**config.mk**
```make
export PLATFORM = asap7
export DESIGN_NAME = router_fsm_np_flat
export DESIGN_NICKNAME = d
export VERILOG_FILES = /design/src/rtl/router_fsm_np_if.sv /design/src/rtl/router_fsm_np.sv /design/src/flat_wrapper.sv
export SDC_FILE = /design/constraint.sdc
export NUM_CORES = 1
export LEC_CHECK = 0
export ABC_CLOCK_PERIOD_IN_PS = 350
export BUFFER_PORTS_ARGS = -buffer_cell BUFx3_ASAP7_75t_R
export CAP_MARGIN = 15
export CELL_PAD_IN_SITES_DETAIL_PLACEMENT = 0
export CELL_PAD_IN_SITES_GLOBAL_PLACEMENT = 1
export CORE_MARGIN = 2.5
export CORE_UTILIZATION = 40
export CORNER = BC
export DETAILED_ROUTE_END_ITERATION = 16
export PLACE_DENSITY_LB_ADDON = 0.08
export SYNTH_ARGS = -nofsm -noshare
export SYNTH_HDL_FRONTEND = slang
export SYNTH_SLANG_ARGS = --single-unit
```
**constraint.sdc**
```tcl
# times in ps, capacitances in fF
create_clock -name clock -period 350 [get_ports clock]
set_clock_uncertainty 10 [all_clocks]
set_input_delay 52.5 -clock clock [delete_from_list [all_inputs] [get_ports clock]]
set_output_delay 52.5 -clock clock [all_outputs]
set_load 2 [all_outputs]
```
**src/rtl/router_fsm_np_if.sv**
```systemverilog
// Source-side and control bundle of the 1xN router FSM.
// Carries drop_cnt and its CNT_W width only when ROUTER_FSM_STATS_EN is defined.
interface router_fsm_np_if #(
  parameter int NUM_PORTS = 3,
  parameter int ADDR_W    = 2
`ifdef ROUTER_FSM_STATS_EN
  , parameter int CNT_W   = 8
`endif
);
  logic                 pkt_valid;
  logic [ADDR_W-1:0]    data_in;
  logic [NUM_PORTS-1:0] fifo_empty;
  logic                 fifo_full;
  logic [NUM_PORTS-1:0] soft_reset;
  logic                 parity_done;
  logic                 low_pkt_valid;

  logic                 detect_add;
  logic                 lfd_state;
  logic                 ld_state;
  logic                 full_state;
  logic                 laf_state;
  logic                 rst_int_reg;
  logic                 write_enb_reg;
  logic                 busy;
  logic [NUM_PORTS-1:0] dest_sel;
  logic                 drop_pkt;
`ifdef ROUTER_FSM_STATS_EN
  logic [CNT_W-1:0]     drop_cnt;
`endif

  modport master (
    output pkt_valid, data_in, fifo_empty, fifo_full, soft_reset, parity_done, low_pkt_valid,
    input  detect_add, lfd_state, ld_state, full_state, laf_state, rst_int_reg,
           write_enb_reg, busy, dest_sel, drop_pkt
`ifdef ROUTER_FSM_STATS_EN
    , input drop_cnt
`endif
  );

  modport slave (
    input  pkt_valid, data_in, fifo_empty, fifo_full, soft_reset, parity_done, low_pkt_valid,
    output detect_add, lfd_state, ld_state, full_state, laf_state, rst_int_reg,
           write_enb_reg, busy, dest_sel, drop_pkt
`ifdef ROUTER_FSM_STATS_EN
    , output drop_cnt
`endif
  );
endinterface

```
**src/rtl/router_fsm_np.sv**
```systemverilog
// Control FSM for a 1xN packet router: header decode, load sequencing, full stalls, drops.
// Optional ROUTER_FSM_STATS_EN adds a saturating dropped-packet counter (drop_cnt).
module router_fsm_np #(
  parameter int NUM_PORTS    = 3,
  parameter int ADDR_W       = 2,
  parameter int WAIT_TIMEOUT = 0,
  parameter int TO_W         = 16
`ifdef ROUTER_FSM_STATS_EN
  , parameter int CNT_W      = 8
`endif
) (
  input  logic           clock,
  input  logic           resetn,
  router_fsm_np_if.slave bus
);

  typedef enum logic [3:0] {
    DECODE_ADDRESS     = 4'd0,
    LOAD_FIRST_DATA    = 4'd1,
    LOAD_DATA          = 4'd2,
    FIFO_FULL_STATE    = 4'd3,
    LOAD_AFTER_FULL    = 4'd4,
    LOAD_PARITY        = 4'd5,
    CHECK_PARITY_ERROR = 4'd6,
    WAIT_TILL_EMPTY    = 4'd7,
    DROP_PACKET        = 4'd8
  } state_t;

  localparam bit            TIMEOUT_EN = (WAIT_TIMEOUT != 0);
  localparam logic [TO_W-1:0] TO_LAST  = TO_W'((WAIT_TIMEOUT > 0) ? WAIT_TIMEOUT - 1 : 0);

  state_t               state_reg;
  state_t               state_next;
  logic [ADDR_W-1:0]    addr_q;
  logic [TO_W-1:0]      to_cnt;
  logic                 drop_first_reg;
  logic                 drop_entry;

  logic [NUM_PORTS-1:0] live_hit;
  logic [NUM_PORTS-1:0] held_hit;
  logic                 live_valid;
  logic                 live_empty;
  logic                 held_empty;
  logic                 held_srst;

  // Address decode by comparison, so out-of-range addresses never index past the port vectors.
  genvar gi;
  generate
    for (gi = 0; gi < NUM_PORTS; gi++) begin : g_port
      assign live_hit[gi] = (bus.data_in == ADDR_W'(gi));
      assign held_hit[gi] = (addr_q == ADDR_W'(gi));
    end
  endgenerate

  assign live_valid = |live_hit;
  assign live_empty = |(live_hit & bus.fifo_empty);
  assign held_empty = |(held_hit & bus.fifo_empty);
  assign held_srst  = |(held_hit & bus.soft_reset);

  always_comb begin
    state_next = state_reg;
    if (state_reg != DECODE_ADDRESS && held_srst) begin
      state_next = DECODE_ADDRESS;
    end else begin
      case (state_reg)
        DECODE_ADDRESS: begin
          if (bus.pkt_valid) begin
            if (!live_valid)     state_next = DROP_PACKET;
            else if (live_empty) state_next = LOAD_FIRST_DATA;
            else                 state_next = WAIT_TILL_EMPTY;
          end
        end
        LOAD_FIRST_DATA: state_next = LOAD_DATA;
        LOAD_DATA: begin
          if (bus.fifo_full)       state_next = FIFO_FULL_STATE;
          else if (!bus.pkt_valid) state_next = LOAD_PARITY;
        end
        FIFO_FULL_STATE: begin
          if (!bus.fifo_full) state_next = LOAD_AFTER_FULL;
        end
        LOAD_AFTER_FULL: begin
          if (bus.parity_done)        state_next = DECODE_ADDRESS;
          else if (bus.low_pkt_valid) state_next = LOAD_PARITY;
          else                        state_next = LOAD_DATA;
        end
        LOAD_PARITY: state_next = CHECK_PARITY_ERROR;
        CHECK_PARITY_ERROR: begin
          if (bus.fifo_full) state_next = FIFO_FULL_STATE;
          else               state_next = DECODE_ADDRESS;
        end
        WAIT_TILL_EMPTY: begin
          // Empty is tested first so it wins over a coincident timeout.
          if (held_empty)                             state_next = LOAD_FIRST_DATA;
          else if (TIMEOUT_EN && to_cnt == TO_LAST)   state_next = DROP_PACKET;
        end
        DROP_PACKET: begin
          if (!bus.pkt_valid) state_next = DECODE_ADDRESS;
        end
        default: state_next = DECODE_ADDRESS;
      endcase
    end
  end

  assign drop_entry = (state_next == DROP_PACKET) && (state_reg != DROP_PACKET);

  always_ff @(posedge clock or negedge resetn) begin
    if (!resetn) begin
      state_reg      <= DECODE_ADDRESS;
      addr_q         <= '0;
      to_cnt         <= '0;
      drop_first_reg <= 1'b0;
    end else begin
      state_reg      <= state_next;
      drop_first_reg <= drop_entry;
      if (state_reg == DECODE_ADDRESS && bus.pkt_valid)
        addr_q <= bus.data_in;
      // Held at zero outside the wait so every entry starts a fresh count.
      if (state_reg == WAIT_TILL_EMPTY) to_cnt <= to_cnt + TO_W'(1);
      else                              to_cnt <= '0;
    end
  end

  assign bus.detect_add    = (state_reg == DECODE_ADDRESS);
  assign bus.lfd_state     = (state_reg == LOAD_FIRST_DATA);
  assign bus.ld_state      = (state_reg == LOAD_DATA);
  assign bus.full_state    = (state_reg == FIFO_FULL_STATE);
  assign bus.laf_state     = (state_reg == LOAD_AFTER_FULL);
  assign bus.rst_int_reg   = (state_reg == CHECK_PARITY_ERROR);
  assign bus.write_enb_reg = (state_reg inside {LOAD_DATA, LOAD_AFTER_FULL, LOAD_PARITY});
  assign bus.busy          = !(state_reg inside {DECODE_ADDRESS, LOAD_DATA, DROP_PACKET});
  assign bus.drop_pkt      = drop_first_reg;
  assign bus.dest_sel      = (state_reg inside {LOAD_FIRST_DATA, LOAD_DATA, FIFO_FULL_STATE,
                                                LOAD_AFTER_FULL, LOAD_PARITY, CHECK_PARITY_ERROR})
                             ? held_hit : '0;

`ifdef ROUTER_FSM_STATS_EN
  logic [CNT_W-1:0] drop_cnt_reg;

  always_ff @(posedge clock or negedge resetn) begin
    if (!resetn)
      drop_cnt_reg <= '0;
    else if (drop_entry && drop_cnt_reg != {CNT_W{1'b1}})
      drop_cnt_reg <= drop_cnt_reg + CNT_W'(1);
  end

  assign bus.drop_cnt = drop_cnt_reg;
`endif

endmodule
```
**src/flat_wrapper.sv**
```systemverilog
// flat-port wrapper written by rule: the top's interface ports become plain ports
module router_fsm_np_flat 
#(
  parameter int NUM_PORTS    = 3,
  parameter int ADDR_W       = 2,
  parameter int WAIT_TIMEOUT = 0,
  parameter int TO_W         = 16

)
  (clock, resetn, bus_pkt_valid, bus_data_in, bus_fifo_empty, bus_fifo_full, bus_soft_reset, bus_parity_done, bus_low_pkt_valid, bus_detect_add, bus_lfd_state, bus_ld_state, bus_full_state, bus_laf_state, bus_rst_int_reg, bus_write_enb_reg, bus_busy, bus_dest_sel, bus_drop_pkt);
  router_fsm_np_if #(.NUM_PORTS(NUM_PORTS), .ADDR_W(ADDR_W)) bus_i ();
  input  logic clock;
  input  logic resetn;
  input wire logic [$bits(bus_i.pkt_valid)-1:0] bus_pkt_valid;
  input wire logic [$bits(bus_i.data_in)-1:0] bus_data_in;
  input wire logic [$bits(bus_i.fifo_empty)-1:0] bus_fifo_empty;
  input wire logic [$bits(bus_i.fifo_full)-1:0] bus_fifo_full;
  input wire logic [$bits(bus_i.soft_reset)-1:0] bus_soft_reset;
  input wire logic [$bits(bus_i.parity_done)-1:0] bus_parity_done;
  input wire logic [$bits(bus_i.low_pkt_valid)-1:0] bus_low_pkt_valid;
  output wire logic [$bits(bus_i.detect_add)-1:0] bus_detect_add;
  output wire logic [$bits(bus_i.lfd_state)-1:0] bus_lfd_state;
  output wire logic [$bits(bus_i.ld_state)-1:0] bus_ld_state;
  output wire logic [$bits(bus_i.full_state)-1:0] bus_full_state;
  output wire logic [$bits(bus_i.laf_state)-1:0] bus_laf_state;
  output wire logic [$bits(bus_i.rst_int_reg)-1:0] bus_rst_int_reg;
  output wire logic [$bits(bus_i.write_enb_reg)-1:0] bus_write_enb_reg;
  output wire logic [$bits(bus_i.busy)-1:0] bus_busy;
  output wire logic [$bits(bus_i.dest_sel)-1:0] bus_dest_sel;
  output wire logic [$bits(bus_i.drop_pkt)-1:0] bus_drop_pkt;
  assign bus_i.pkt_valid = bus_pkt_valid;
  assign bus_i.data_in = bus_data_in;
  assign bus_i.fifo_empty = bus_fifo_empty;
  assign bus_i.fifo_full = bus_fifo_full;
  assign bus_i.soft_reset = bus_soft_reset;
  assign bus_i.parity_done = bus_parity_done;
  assign bus_i.low_pkt_valid = bus_low_pkt_valid;
  assign bus_detect_add = bus_i.detect_add;
  assign bus_lfd_state = bus_i.lfd_state;
  assign bus_ld_state = bus_i.ld_state;
  assign bus_full_state = bus_i.full_state;
  assign bus_laf_state = bus_i.laf_state;
  assign bus_rst_int_reg = bus_i.rst_int_reg;
  assign bus_write_enb_reg = bus_i.write_enb_reg;
  assign bus_busy = bus_i.busy;
  assign bus_dest_sel = bus_i.dest_sel;
  assign bus_drop_pkt = bus_i.drop_pkt;
  router_fsm_np #(.NUM_PORTS(NUM_PORTS), .ADDR_W(ADDR_W), .WAIT_TIMEOUT(WAIT_TIMEOUT), .TO_W(TO_W)) u_core (.clock(clock), .resetn(resetn), .bus(bus_i));
endmodule
```
## After elaboration in Yosys (flattened, before gate mapping)

Cells that the tools add are included.

- ROM bits: 0
- Memories: 0
- Bits in latches: 0
- Input port bits: 14
- Output and inout bits: 12
- Bits in writable memories: 0
- Bits in registers: 7
- Word-level logic and storage cells: 49

- Muxes and demuxes: 14
- Equal/unequal tests: 14
- Multipliers: 0
- Add/sub/neg operators: 0
- Reduce and logical (&&, ||, !) cells: 15
- Div/mod/pow operators: 0
- Shift operators: 0
- $lt $le $gt $ge: 0
- Bitwise operators: 3

Operator list:

| cell | number |
|---|---|
| 4-bit 2-to-1 mux | 9 |
| 4-bit case mux with 9 select lines | 1 |
| 4-bit by 3-bit == test with 1-bit output (second input constant) | 4 |
| 3-bit OR reduction | 4 |
| 3-bit AND | 3 |
| 3-bit 2-to-1 mux | 3 |
| 4-bit by 2-bit == test with 1-bit output (second input constant) | 2 |
| 4-bit == test (second input constant) | 2 |
| 3-bit nonzero test | 2 |
| 6-bit nonzero test | 1 |
| 2-bit by 1-bit == test with 1-bit output (second input constant) | 2 |
| 2-bit == test (second input constant) | 2 |
| 4-bit by 1-bit == test with 1-bit output (second input constant) | 1 |
| 2-bit logical NOT | 2 |
| 4-bit logical NOT | 1 |
| 4-bit != test (second input constant) | 1 |
| 4-bit nonzero test | 1 |
| 1-bit logical AND | 3 |
| 2-bit 2-to-1 mux | 1 |
| 1-bit logical NOT | 1 |

## Depth between registers and ports, before layout

Gate-level depths: netlist of the first run.

- Depth in word-level cells: 10
- Mapped depth: 7

## Worst setup path after synthesis of the first run

No wires, ideal clock.

- Kind: register to output
- Start: register u_core.state_reg[0]
- End: output bus_dest_sel[0]
- Cell stages (with the launch flop): 5
- Data required time: 287.5 ps
- Path buffers: 1
- Arrival: 132.5 ps
- Path slack: 155.0 ps
- Cells stage by stage: DFFASRHQNx1 BUFx3 AND2x2 NAND2x1 AND5x1

- Cells in the longest elaborated chain, start to end: 3

Ends and longest elaborated chain:

| element | RTL line | source |
|---|---|---|
| start, declared | router_fsm_np.sv:32 | `state_t state_reg;` |
| start signal, assigned | router_fsm_np.sv:113 | `state_reg <= state_next;` |
| 4-bit by 1-bit == test with 1-bit output (tied with other cells) | router_fsm_np.sv:132 | `assign bus.dest_sel = (state_reg inside {LOAD_FIRST_DATA, LOAD_DATA, FIFO_FULL_STATE,` |
| 6-bit nonzero test * | router_fsm_np.sv:132 |  |
| 3-bit 2-to-1 mux * | router_fsm_np.sv:134 | `? held_hit : '0;` |
| end, declared | flat_wrapper.sv:29 | `output wire logic [$bits(bus_i.dest_sel)-1:0] bus_dest_sel;` |

Every way passes the cells marked *; elsewhere a longest branch is shown, timed or not.

## Worst setup path after layout of the first run

- Start: register u_core.state_reg[0]
- End: output bus_dest_sel[1]

The elaborated chain is that of the path after synthesis.

==> metrics, run 1 <==
share of layout cells above drive strength 1=0.4324; Worst path slowest cell=DFFASRHQNx1; WL final=237 µm; # nets final=126; RSZ-0062 raised after global routing=no; Worst Setup End Kind=primary output; CP peak stage delay=69 ps; vias in the first global route=783; hold buffers post-CTS=0; remaining antenna violation count after routing=0; Ant. Diodes=0; Syn Area/Cell=approximately 0.12 µm²; die height=9.882 µm; placed inst area=12.31 µm²; root buffer cell=BUFx2; fillcell total=about 150; # IOs=26; Critical Path Sink=bus_dest_sel[1]; Max-Cap Viols=0; Wirelength per Cell=1.634 µm; status=completed; share of power burned in registers=0.257; worst path bufs/invs=1; PortBufs=25; switching power=0.1180 mW; flops & latches, synth=7; critical path class=reg -> out; max reg flops=4; grt M4 use=0.01716; R2R Setup Slk=141 ps; WP depth=4; setup TNS=0 ps; r2r startpoint=u_core.state_reg[3]; Crit path max-delay family=simple AND/OR/NAND/NOR gates; area taken by multi-input logic gates=5.570 µm²; routability congestion estimate=0.4650; Pre-Repair DR Iteration Count=5; Crit. Startpoint=u_core.state_reg[0]; post-synthesis sequential area ratio=0.2783; Core Area=22.06 µm²; row cnt=17; Arrival @ worst endpoint=190 ps; LEAKAGE=between 6 and 7 nW; total power draw=between 0.2 and 0.3 mW; DRC Markers=0; switch share=0.4295; M3 usage=0.04757; VDD IR max=a little under 6000 µV; Pint=0.1568 mW; Mapped Cells=82; FMAX=slightly below 4 GHz; area share of the leading cell type in the synthesized netlist=0.2783; post-layout util=0.5711; GR peak layer=M2; fin crit share=0.7219; max-slew violation count=0; initial core utilization=0.4322; Final setup viols=0; Clock power frac=0.093; Rel. slew slack=0.7489; GRT Total Usage=0.02952; DRT iter0 DRCs=29; vias=just over 800; Tmin final=~250 ps; final setup margin=~97 ps; dpl hpwl=209.3 µm; # Post-CTS Setup Buffers=0; synth top area cells=DFFASRHQNx1 28%, AO21x1 7.3%, AND2x2 6.4%; post-CTS sizing=0; Worst-Margin Slew=roughly 80 ps; data required time of the worst path=288 ps; pwr dens=21820 nW/µm²; Startpoint Class=flop; pre-CTS setup slack=128.3 ps; routing usage on M2=0.06294; post-route cell area=12.60 µm²; CP cell instances=AND2x2, NAND2x1, AND5x1, BUFx3; Final Hold Vio Count=0; first-pass GRT wire length=roughly 370 µm; largest net degree at the start of global routing=16; R2R cell count=5; total grt overflow=0; worst-path fanout max=12; HP Class=in -> async; reg2reg end=u_core.state_reg[1]; post-synthesis cell area=9.535 µm²; clock buffer depth=2; Layout area overhead=32.11%; CTS tree=done; post-synth cell types=26; die width=9.882 µm; Die Area=97.65 µm²; register area=2.654 µm²; number of CTS-inserted buffers=3; Via density=5.655; worst skew pair latency=27 ps; clock slew at reported path FFs=between 10 and 15 ps; Clock Sinks=7; area leader, netlist=DFFASRHQNx1; combinational share of power=0.649; Synth warnings=1; H-tree depth=1
## cell families after synthesis
| logic type | after synthesis | synth area share |
|---|---|---|
| AOI/OAI and AO/OA | 24 | 0.2737 |
| buffers and inverters | 19 | 0.1330 |
| DFF | 7 | 0.2783 |
| other | 1 | 0.004587 |
| and+or+nand+nor | 31 | 0.3104 |
## cells in the mapped netlist
| cell type | n |
|---|---|
| BUFx6f | 3 |
| AO21x1 | 8 |
| AND5x1 | 3 |
| INVx2 | 2 |
| AO221x1 | 1 |
| OR2x2 | 2 |
| INVx1 | 11 |
| NOR2x1 | 1 |
| AOI22x1 | 1 |
| AND3x1 | 6 |
| DFFASRHQNx1 | 7 |
| OAI21x1 | 2 |
| NAND2x1 | 2 |
| OR3x1 | 2 |
| TIEHIx1 | 1 |
| AO33x2 | 1 |
| AOI21x1 | 4 |
| OA21x2 | 5 |
| NAND2x2 | 1 |
| AND2x2 | 7 |
| OA211x2 | 1 |
| OAI22x1 | 1 |
| BUFx2 | 2 |
| OR4x1 | 1 |
| BUFx3 | 1 |
| AND4x1 | 6 |
## layout make-up
type / count / area share
Multi-Input combinational cell: 55 / 0.4421
Sequential cell: 7 / 0.2106
Timing Repair Buffer: 25 / 0.1736
Tap cell: 34 / 0.07870
Inverter: 13 / 0.04745
Tie cell: 7 / 0.02431
Clock buffer: 4 / 0.02315
## worst min-delay path by stage
stage / start / endpoint / slack (ps) / cells past startpoint
5_1_grt: resetn / u_core.addr_q[0] / 8 / 1
4_1_cts: resetn / u_core.addr_q[0] / 8 / 1
3_3_place_gp: resetn / u_core.bus.drop_pkt / 42 / 1
6_report: resetn / u_core.addr_q[0] / 8 / 1
3_5_place_dp: resetn / u_core.addr_q[0] / 42 / 1
2_1_floorplan: resetn / u_core.addr_q[0] / 26 / 0
## worst reg2reg max path, delay by kind of cell (launching register included)
kind,cells,stage delay (ps)
compound gates,2,39
buf+inv,1,9
flops,1,74
simple gates,2,64
## cells in the final DEF, fill, tap and decap left out, drive strengths merged
| cell type | Yosys | layout |
|---|---|---|
| BUF | 6 | 29 |
| INV | 13 | 13 |
| AO21 | 8 | 8 |
| AND2 | 7 | 7 |
| DFFASRHQN | 7 | 7 |
| TIEHI | 1 | 7 |
| AND4 | 6 | 6 |
| AND3 | 6 | 6 |
| OA21 | 5 | 5 |
| AOI21 | 4 | 4 |
| AND5 | 3 | 3 |
| NAND2 | 3 | 3 |
| OR3 | 2 | 2 |
| OR2 | 2 | 2 |
| OAI21 | 2 | 2 |
| NOR2 | 1 | 1 |
| OAI22 | 1 | 1 |
| OA211 | 1 | 1 |
| AO221 | 1 | 1 |
| AOI22 | 1 | 1 |
| OR4 | 1 | 1 |
| AO33 | 1 | 1 |
## metal layers
layer	routed length, µm	share of wire	vias to the layer above
M5	16	0.068	0
M4	28	0.12	14
M3	91	0.38	50
M1	-	-	339
M2	101	0.43	417
M7	0	0	-
M6	0	0	0
## through the flow
stage / hold WS, ps / std cells
finish: 7.822 / 145
global route: 7.525 / 145
CTS: 7.822 / 145
detailed placement: 42.11 / 141
global placement: 42.00 / 141
floorplan: 25.60 / 88
## power by group through the flow
stage	Combinational [mW]	Clock, mW	Sequential [mW]
after floorplan	0.164	0	0.0530
after global placement	0.180	0	0.0716
after detailed placement	0.181	0	0.0715
after CTS	0.181	0.0259	0.0709
after global routing	0.188	0.0266	0.0726
final	0.178	0.0256	0.0708
(Power assumes the default switching activity.)
==> run 2: changes to the inputs <==
ABC_AREA = 1   (was not set)
ABC_CLOCK_PERIOD_IN_PS = 203   (was 350)
CORE_UTILIZATION = 34   (was 40)
clock period = 203 ps   (was 350 ps; I/O delays follow)
==> metrics, run 2 <==
Worst-Margin Slew=39.01 ps; RSZ-0062 raised after global routing=yes; row cnt=19; Layout area overhead=49.79%; max-slew violation count=0; R2R Setup Slk=between 20 and 25 ps; M3 routed WL=around 120 µm; Rel. slew slack=0.8781; Via density=4.966; worst skew pair latency=28 ps; reg2reg end=u_core.state_reg[0]; clock slew at reported path FFs=11 ps; simple logic cell fraction of the synthesized area=0.4451; critical path class=reg -> out; Die Area=111.3 µm²; largest net degree at the start of global routing=8; CTS tree=done; Detail Route M4 WL=roughly 30 µm; PortBufs=25; synthesized-area fraction occupied by adder cells=0; routability congestion estimate=roughly 0.46; LEAKAGE=roughly 9.6 nW; Wirelength per Cell=around 1.5 µm; synth top area cells=DFFASRHQNx1 25%, NOR2x1 15%, NAND2x1 12%; total grt overflow=0; WL final=263 µm; root buffer cell=BUFx2; main combinational cell family by area after synthesis=simple AND/OR/NAND/NOR gates; count leader, synth=NOR2x1; compound-gate portion of the synthesized area=0.2170; # IOs=26; commonest non-fill, non-tap cell in the layout=BUFx3; H-tree depth=1; DRT iter0 DRCs=7; Final Hold Vio Count=0; top post-synthesis cells by count=18 x NOR2x1, 16 x INVx1, 14 x NAND2x1; most frequent cells in the layout=32 x BUFx3, 17 x NOR2x1, 14 x NAND2x1; Clock Sinks=7; die width=10.55 µm; vias=884; flops & latches, synth=7; dpl hpwl=234.4 µm; Synth warnings=1; FMAX=4.960 GHz; number of CTS-inserted buffers=3; Mapped Cells=93; top_reg_cell synth=DFFASRHQNx1; worst-path fanout max=3; first-pass GRT wire length=between 400 and 500 µm; VDD IR max=between 10000 and 15000 µV; post-synth cell types=19; area leader, netlist=DFFASRHQNx1; Startpoint Class=flop; M2 WL=92 µm; Final setup viols=0; total power draw=0.6248 mW; pwr dens=just under 40000 nW/µm²; Tmin final=201.6 ps; post-synthesis sequential area ratio=0.2531; data required time of the worst path=163 ps; post-synthesis cell area=10.48 µm²; Worst Setup End Kind=primary output; Core Area=~28 µm²; HP Class=in -> async; clock buffer depth=2; GRT Total Usage=0.02938; share of layout cells above drive strength 1=0.4500; Ant. Diodes=0; Arrival @ worst endpoint=161 ps; # nets final=between 150 and 200; DRC Markers=0; r2r startpoint=u_core.state_reg[0]; R2R cell count=8; Pre-Repair DR Iteration Count=4; Max-Cap Viols=0; max reg flops=4; vias in the first global route=911; post-layout util=0.5557; die height=10.55 µm; Syn Area/Cell=around 0.11 µm²; asr flop ratio synth=1.000; status=completed; area share of the leading cell type in the synthesized netlist=0.2531; xor and xnor area share after synthesis=0; initial core utilization=0.3710; remaining antenna violation count after routing=0; fin crit share=0.9932
[run 2: changes by cell type in the layout (fill, tap and decap cells not counted), sizes merged, moves of 4 or more]
cell   change
NOR2      +20
AND3       -6
AND4       -6
OA21       -4
BUF       +13
NAND2     +14
[run 2: final cells by class]
| cell class | instances | area, µm² |
|---|---|---|
| fill | 165 | 12.55 |
| multi-input combinational | 68 | 7.071 |
| timing repair buffer | 38 | 3.528 |
| sequential | 7 | 2.654 |
| tap | 38 | 1.108 |
| inverter | 16 | 0.7436 |
| tie | 7 | 0.3062 |
| clock buffer | 4 | 0.2916 |
[run 2: cells by family after synthesis]
kind of cell,Yosys count
AOI/OAI and AO/OA,20
buffers and inverters,17
and+or+nand+nor,48
other,1
DFF,7
[run 2: critical path, stage by stage (launching register included)]
cell and delay (ps):
DFFASRHQNx1 53, NAND2x1 22, INVx2 7, AO22x2 21, AND2x2 16, BUFx3 13
[run 2: worst max path at each step]
stage,startpoint,endpoint,slack [ps],cells past startpoint
finish,u_core.state_reg[3],bus_dest_sel[2],1,5
detailed placement,u_core.state_reg[3],bus_write_enb_reg,15,5
CTS,u_core.state_reg[1],bus_dest_sel[0],0.4,6
global placement,u_core.state_reg[3],bus_write_enb_reg,14,5
global route,u_core.state_reg[0],bus_dest_sel[0],-3,5
floorplan,u_core.state_reg[2],bus_dest_sel[0],30,5
[run 2: per-stage QoR]
step	cell area [µm²]	worst slack, ps	hold slack [ps]	TNS [ps]	cells
3_3_place_gp	14.07	14.30	20.33	0	163
2_1_floorplan	10.75	29.60	3.547	0	99
5_1_grt	15.70	-3.458	10.81	-11.14	178
6_report	15.70	1.381	10.10	0	178
3_5_place_dp	14.07	15.44	21.05	0	163
4_1_cts	15.48	0.4112	10.42	0	177
[run 2: report_power, final]
group | switching [mW] | internal (mW)
clock network | 0.0198 | 0.0260
logic | 0.254 | 0.232
registers | 0.0204 | 0.0733
total | 0.294 | 0.331
[run 2: what timing repair did]
action | CTS | global route
pin swaps | 3 | 2
endpoints found under the setup margin | 6 | 5
setup buffers | 8 | 2
hold buffers | 2 | 0
endpoints found under the hold margin | 7 | 0
resized for setup | 5 | 3
[run 2: metal layers]
layer,vias to the layer above,track usage,part of all wire
M1,372,-,-
M2,456,0.05438,0.35
M3,38,0.05224,0.45
M4,18,0.01697,0.11
M5,0,0.02190,0.080
M6,0,0,0
M7,-,0,0
==> run 3: changes to the inputs <==
ABC_CLOCK_PERIOD_IN_PS = 204   (was 203)
CORE_UTILIZATION = 38   (was 34)
SKIP_CTS_REPAIR_TIMING = 1   (was not set)
clock period = 204 ps   (was 203 ps; I/O delays follow)
==> metrics, run 3 (synthesis gave the netlist of run 2 again) <==
DRT iter0 DRCs=17; worst skew pair latency=27 ps; area taken by multi-input logic gates=approximately 7 µm²; Via density=5.047; total grt overflow=0; post-layout util=0.5955; worst-path fanout max=3; R2R Setup Slk=37 ps; die height=just over 10 µm; clock slew at reported path FFs=approximately 11 ps; GRT Total Usage=0.02849; most frequent cells in the layout=32 x BUFx3, 18 x NOR2x1, 14 x NAND2x1; Pre-Repair DR Iteration Count=2; critical path class=reg -> out; max-slew violation count=0; WL final=between 200 and 250 µm; Final setup viols=0; Arrival @ worst endpoint=162 ps; Inst Count DP=163; remaining antenna violation count after routing=0; largest net degree at the start of global routing=8; WP depth=5; number of CTS-inserted buffers=3; Crit path max-delay family=flip-flops; data required time of the worst path=about 160 ps; # nets final=about 150; H-tree depth=1; Core Area=between 20 and 30 µm²; Worst Setup End Kind=primary output; vias=868; initial core utilization=0.4161; Worst path slowest cell=DFFASRHQNx1; Final Hold Vio Count=0; CP peak stage delay=53 ps; Rel. slew slack=0.8680; pre-CTS setup slack=23.94 ps; vias in the first global route=843; share of layout cells above drive strength 1=0.4265; LEAKAGE=slightly below 9 nW; Tmin final=202.1 ps; routability congestion estimate=0.4611; max reg flops=4; Wirelength per Cell=1.372 µm; Clock Sinks=7; row cnt=18; final std cells w/o fill=172; HP Class=in -> async; RSZ-0062 raised after global routing=yes; Ant. Diodes=0; first-pass GRT wire length=378 µm; die width=10.25 µm; status=completed; Max-Cap Viols=0; FMAX=approximately 5 GHz; VDD IR max=around 13000 µV; R2R cell count=6; register area=2.654 µm²; Die Area=105.1 µm²; final setup margin=1.898 ps; CTS tree=done; CP cell instances=NAND2x2, INVx1, AO22x2, AND2x2, BUFx3; PortBufs=25; # IOs=26; DRC Markers=0; Worst-Margin Slew=42.23 ps; commonest non-fill, non-tap cell in the layout=BUFx3; fillcell total=167; clock buffer depth=2; worst path bufs/invs=2; pwr dens=38150 nW/µm²; fin crit share=0.9907; root buffer cell=BUFx2; Layout area overhead=43.12%; Startpoint Class=flop; dpl hpwl=219.9 µm
run 3: layer usage:
metal	up-vias	GRT usage	routed length (µm)
M7	-	0	0
M6	0	0	0
M5	0	0.01591	17
M4	14	0.01770	32
M3	50	0.05057	101
M2	440	0.05647	84
M1	364	-	-
run 3: layout make-up:
type	count	area share
tie cells	7	0.02041
well taps	36	0.06997
inverters	16	0.04956
clock buffers	4	0.01944
repair buffers	34	0.1963
flip-flops and latches	7	0.1769
multi-input cells	68	0.4674
run 3: metrics by stage:
| step | TNS, ps | power (mW) | hold slack (ps) | cell area, µm² |
|---|---|---|---|---|
| 2_1_floorplan | 0 | 0.3919 | 3.697 | 10.75 |
| 3_3_place_gp | 0 | 0.5131 | 20.48 | 14.19 |
| 3_5_place_dp | 0 | 0.5134 | 21.50 | 14.19 |
| 4_1_cts | -25.71 | 0.5587 | -13.20 | 14.48 |
| 5_1_grt | -10.58 | 0.5987 | 11.41 | 15.00 |
| 6_report | 0 | 0.5724 | 11.55 | 15.00 |
run 3: worst paths after layout:
| path | start | endpoint |
|---|---|---|
| max in group asynchronous | resetn | u_core.state_reg[1] |
| setup reg to reg | u_core.state_reg[0] | u_core.state_reg[2] |
| min in group clock | bus_pkt_valid | u_core.state_reg[3] |
| hold / removal | resetn | u_core.state_reg[3] |
| setup / recovery | u_core.state_reg[3] | bus_dest_sel[2] |
| hold reg to reg | u_core.addr_q[0] | u_core.addr_q[0] |
run 3: power breakdown:
group	switching, mW	total (mW)	internal [mW]
registers	0.0244	0.0975	0.0730
logic	0.234	0.431	0.196
clock network	0.0186	0.0444	0.0258
total	0.277	0.572	0.295
run 3: worst reg2reg max path, stage delays in order, from the launching register on:
cell and delay (ps):
DFFASRHQNx1 56, NAND2x2 25, NOR2x2 18, NAND2x2 21, NOR2x2 14, NOR2x2 10
AOI21x1 8
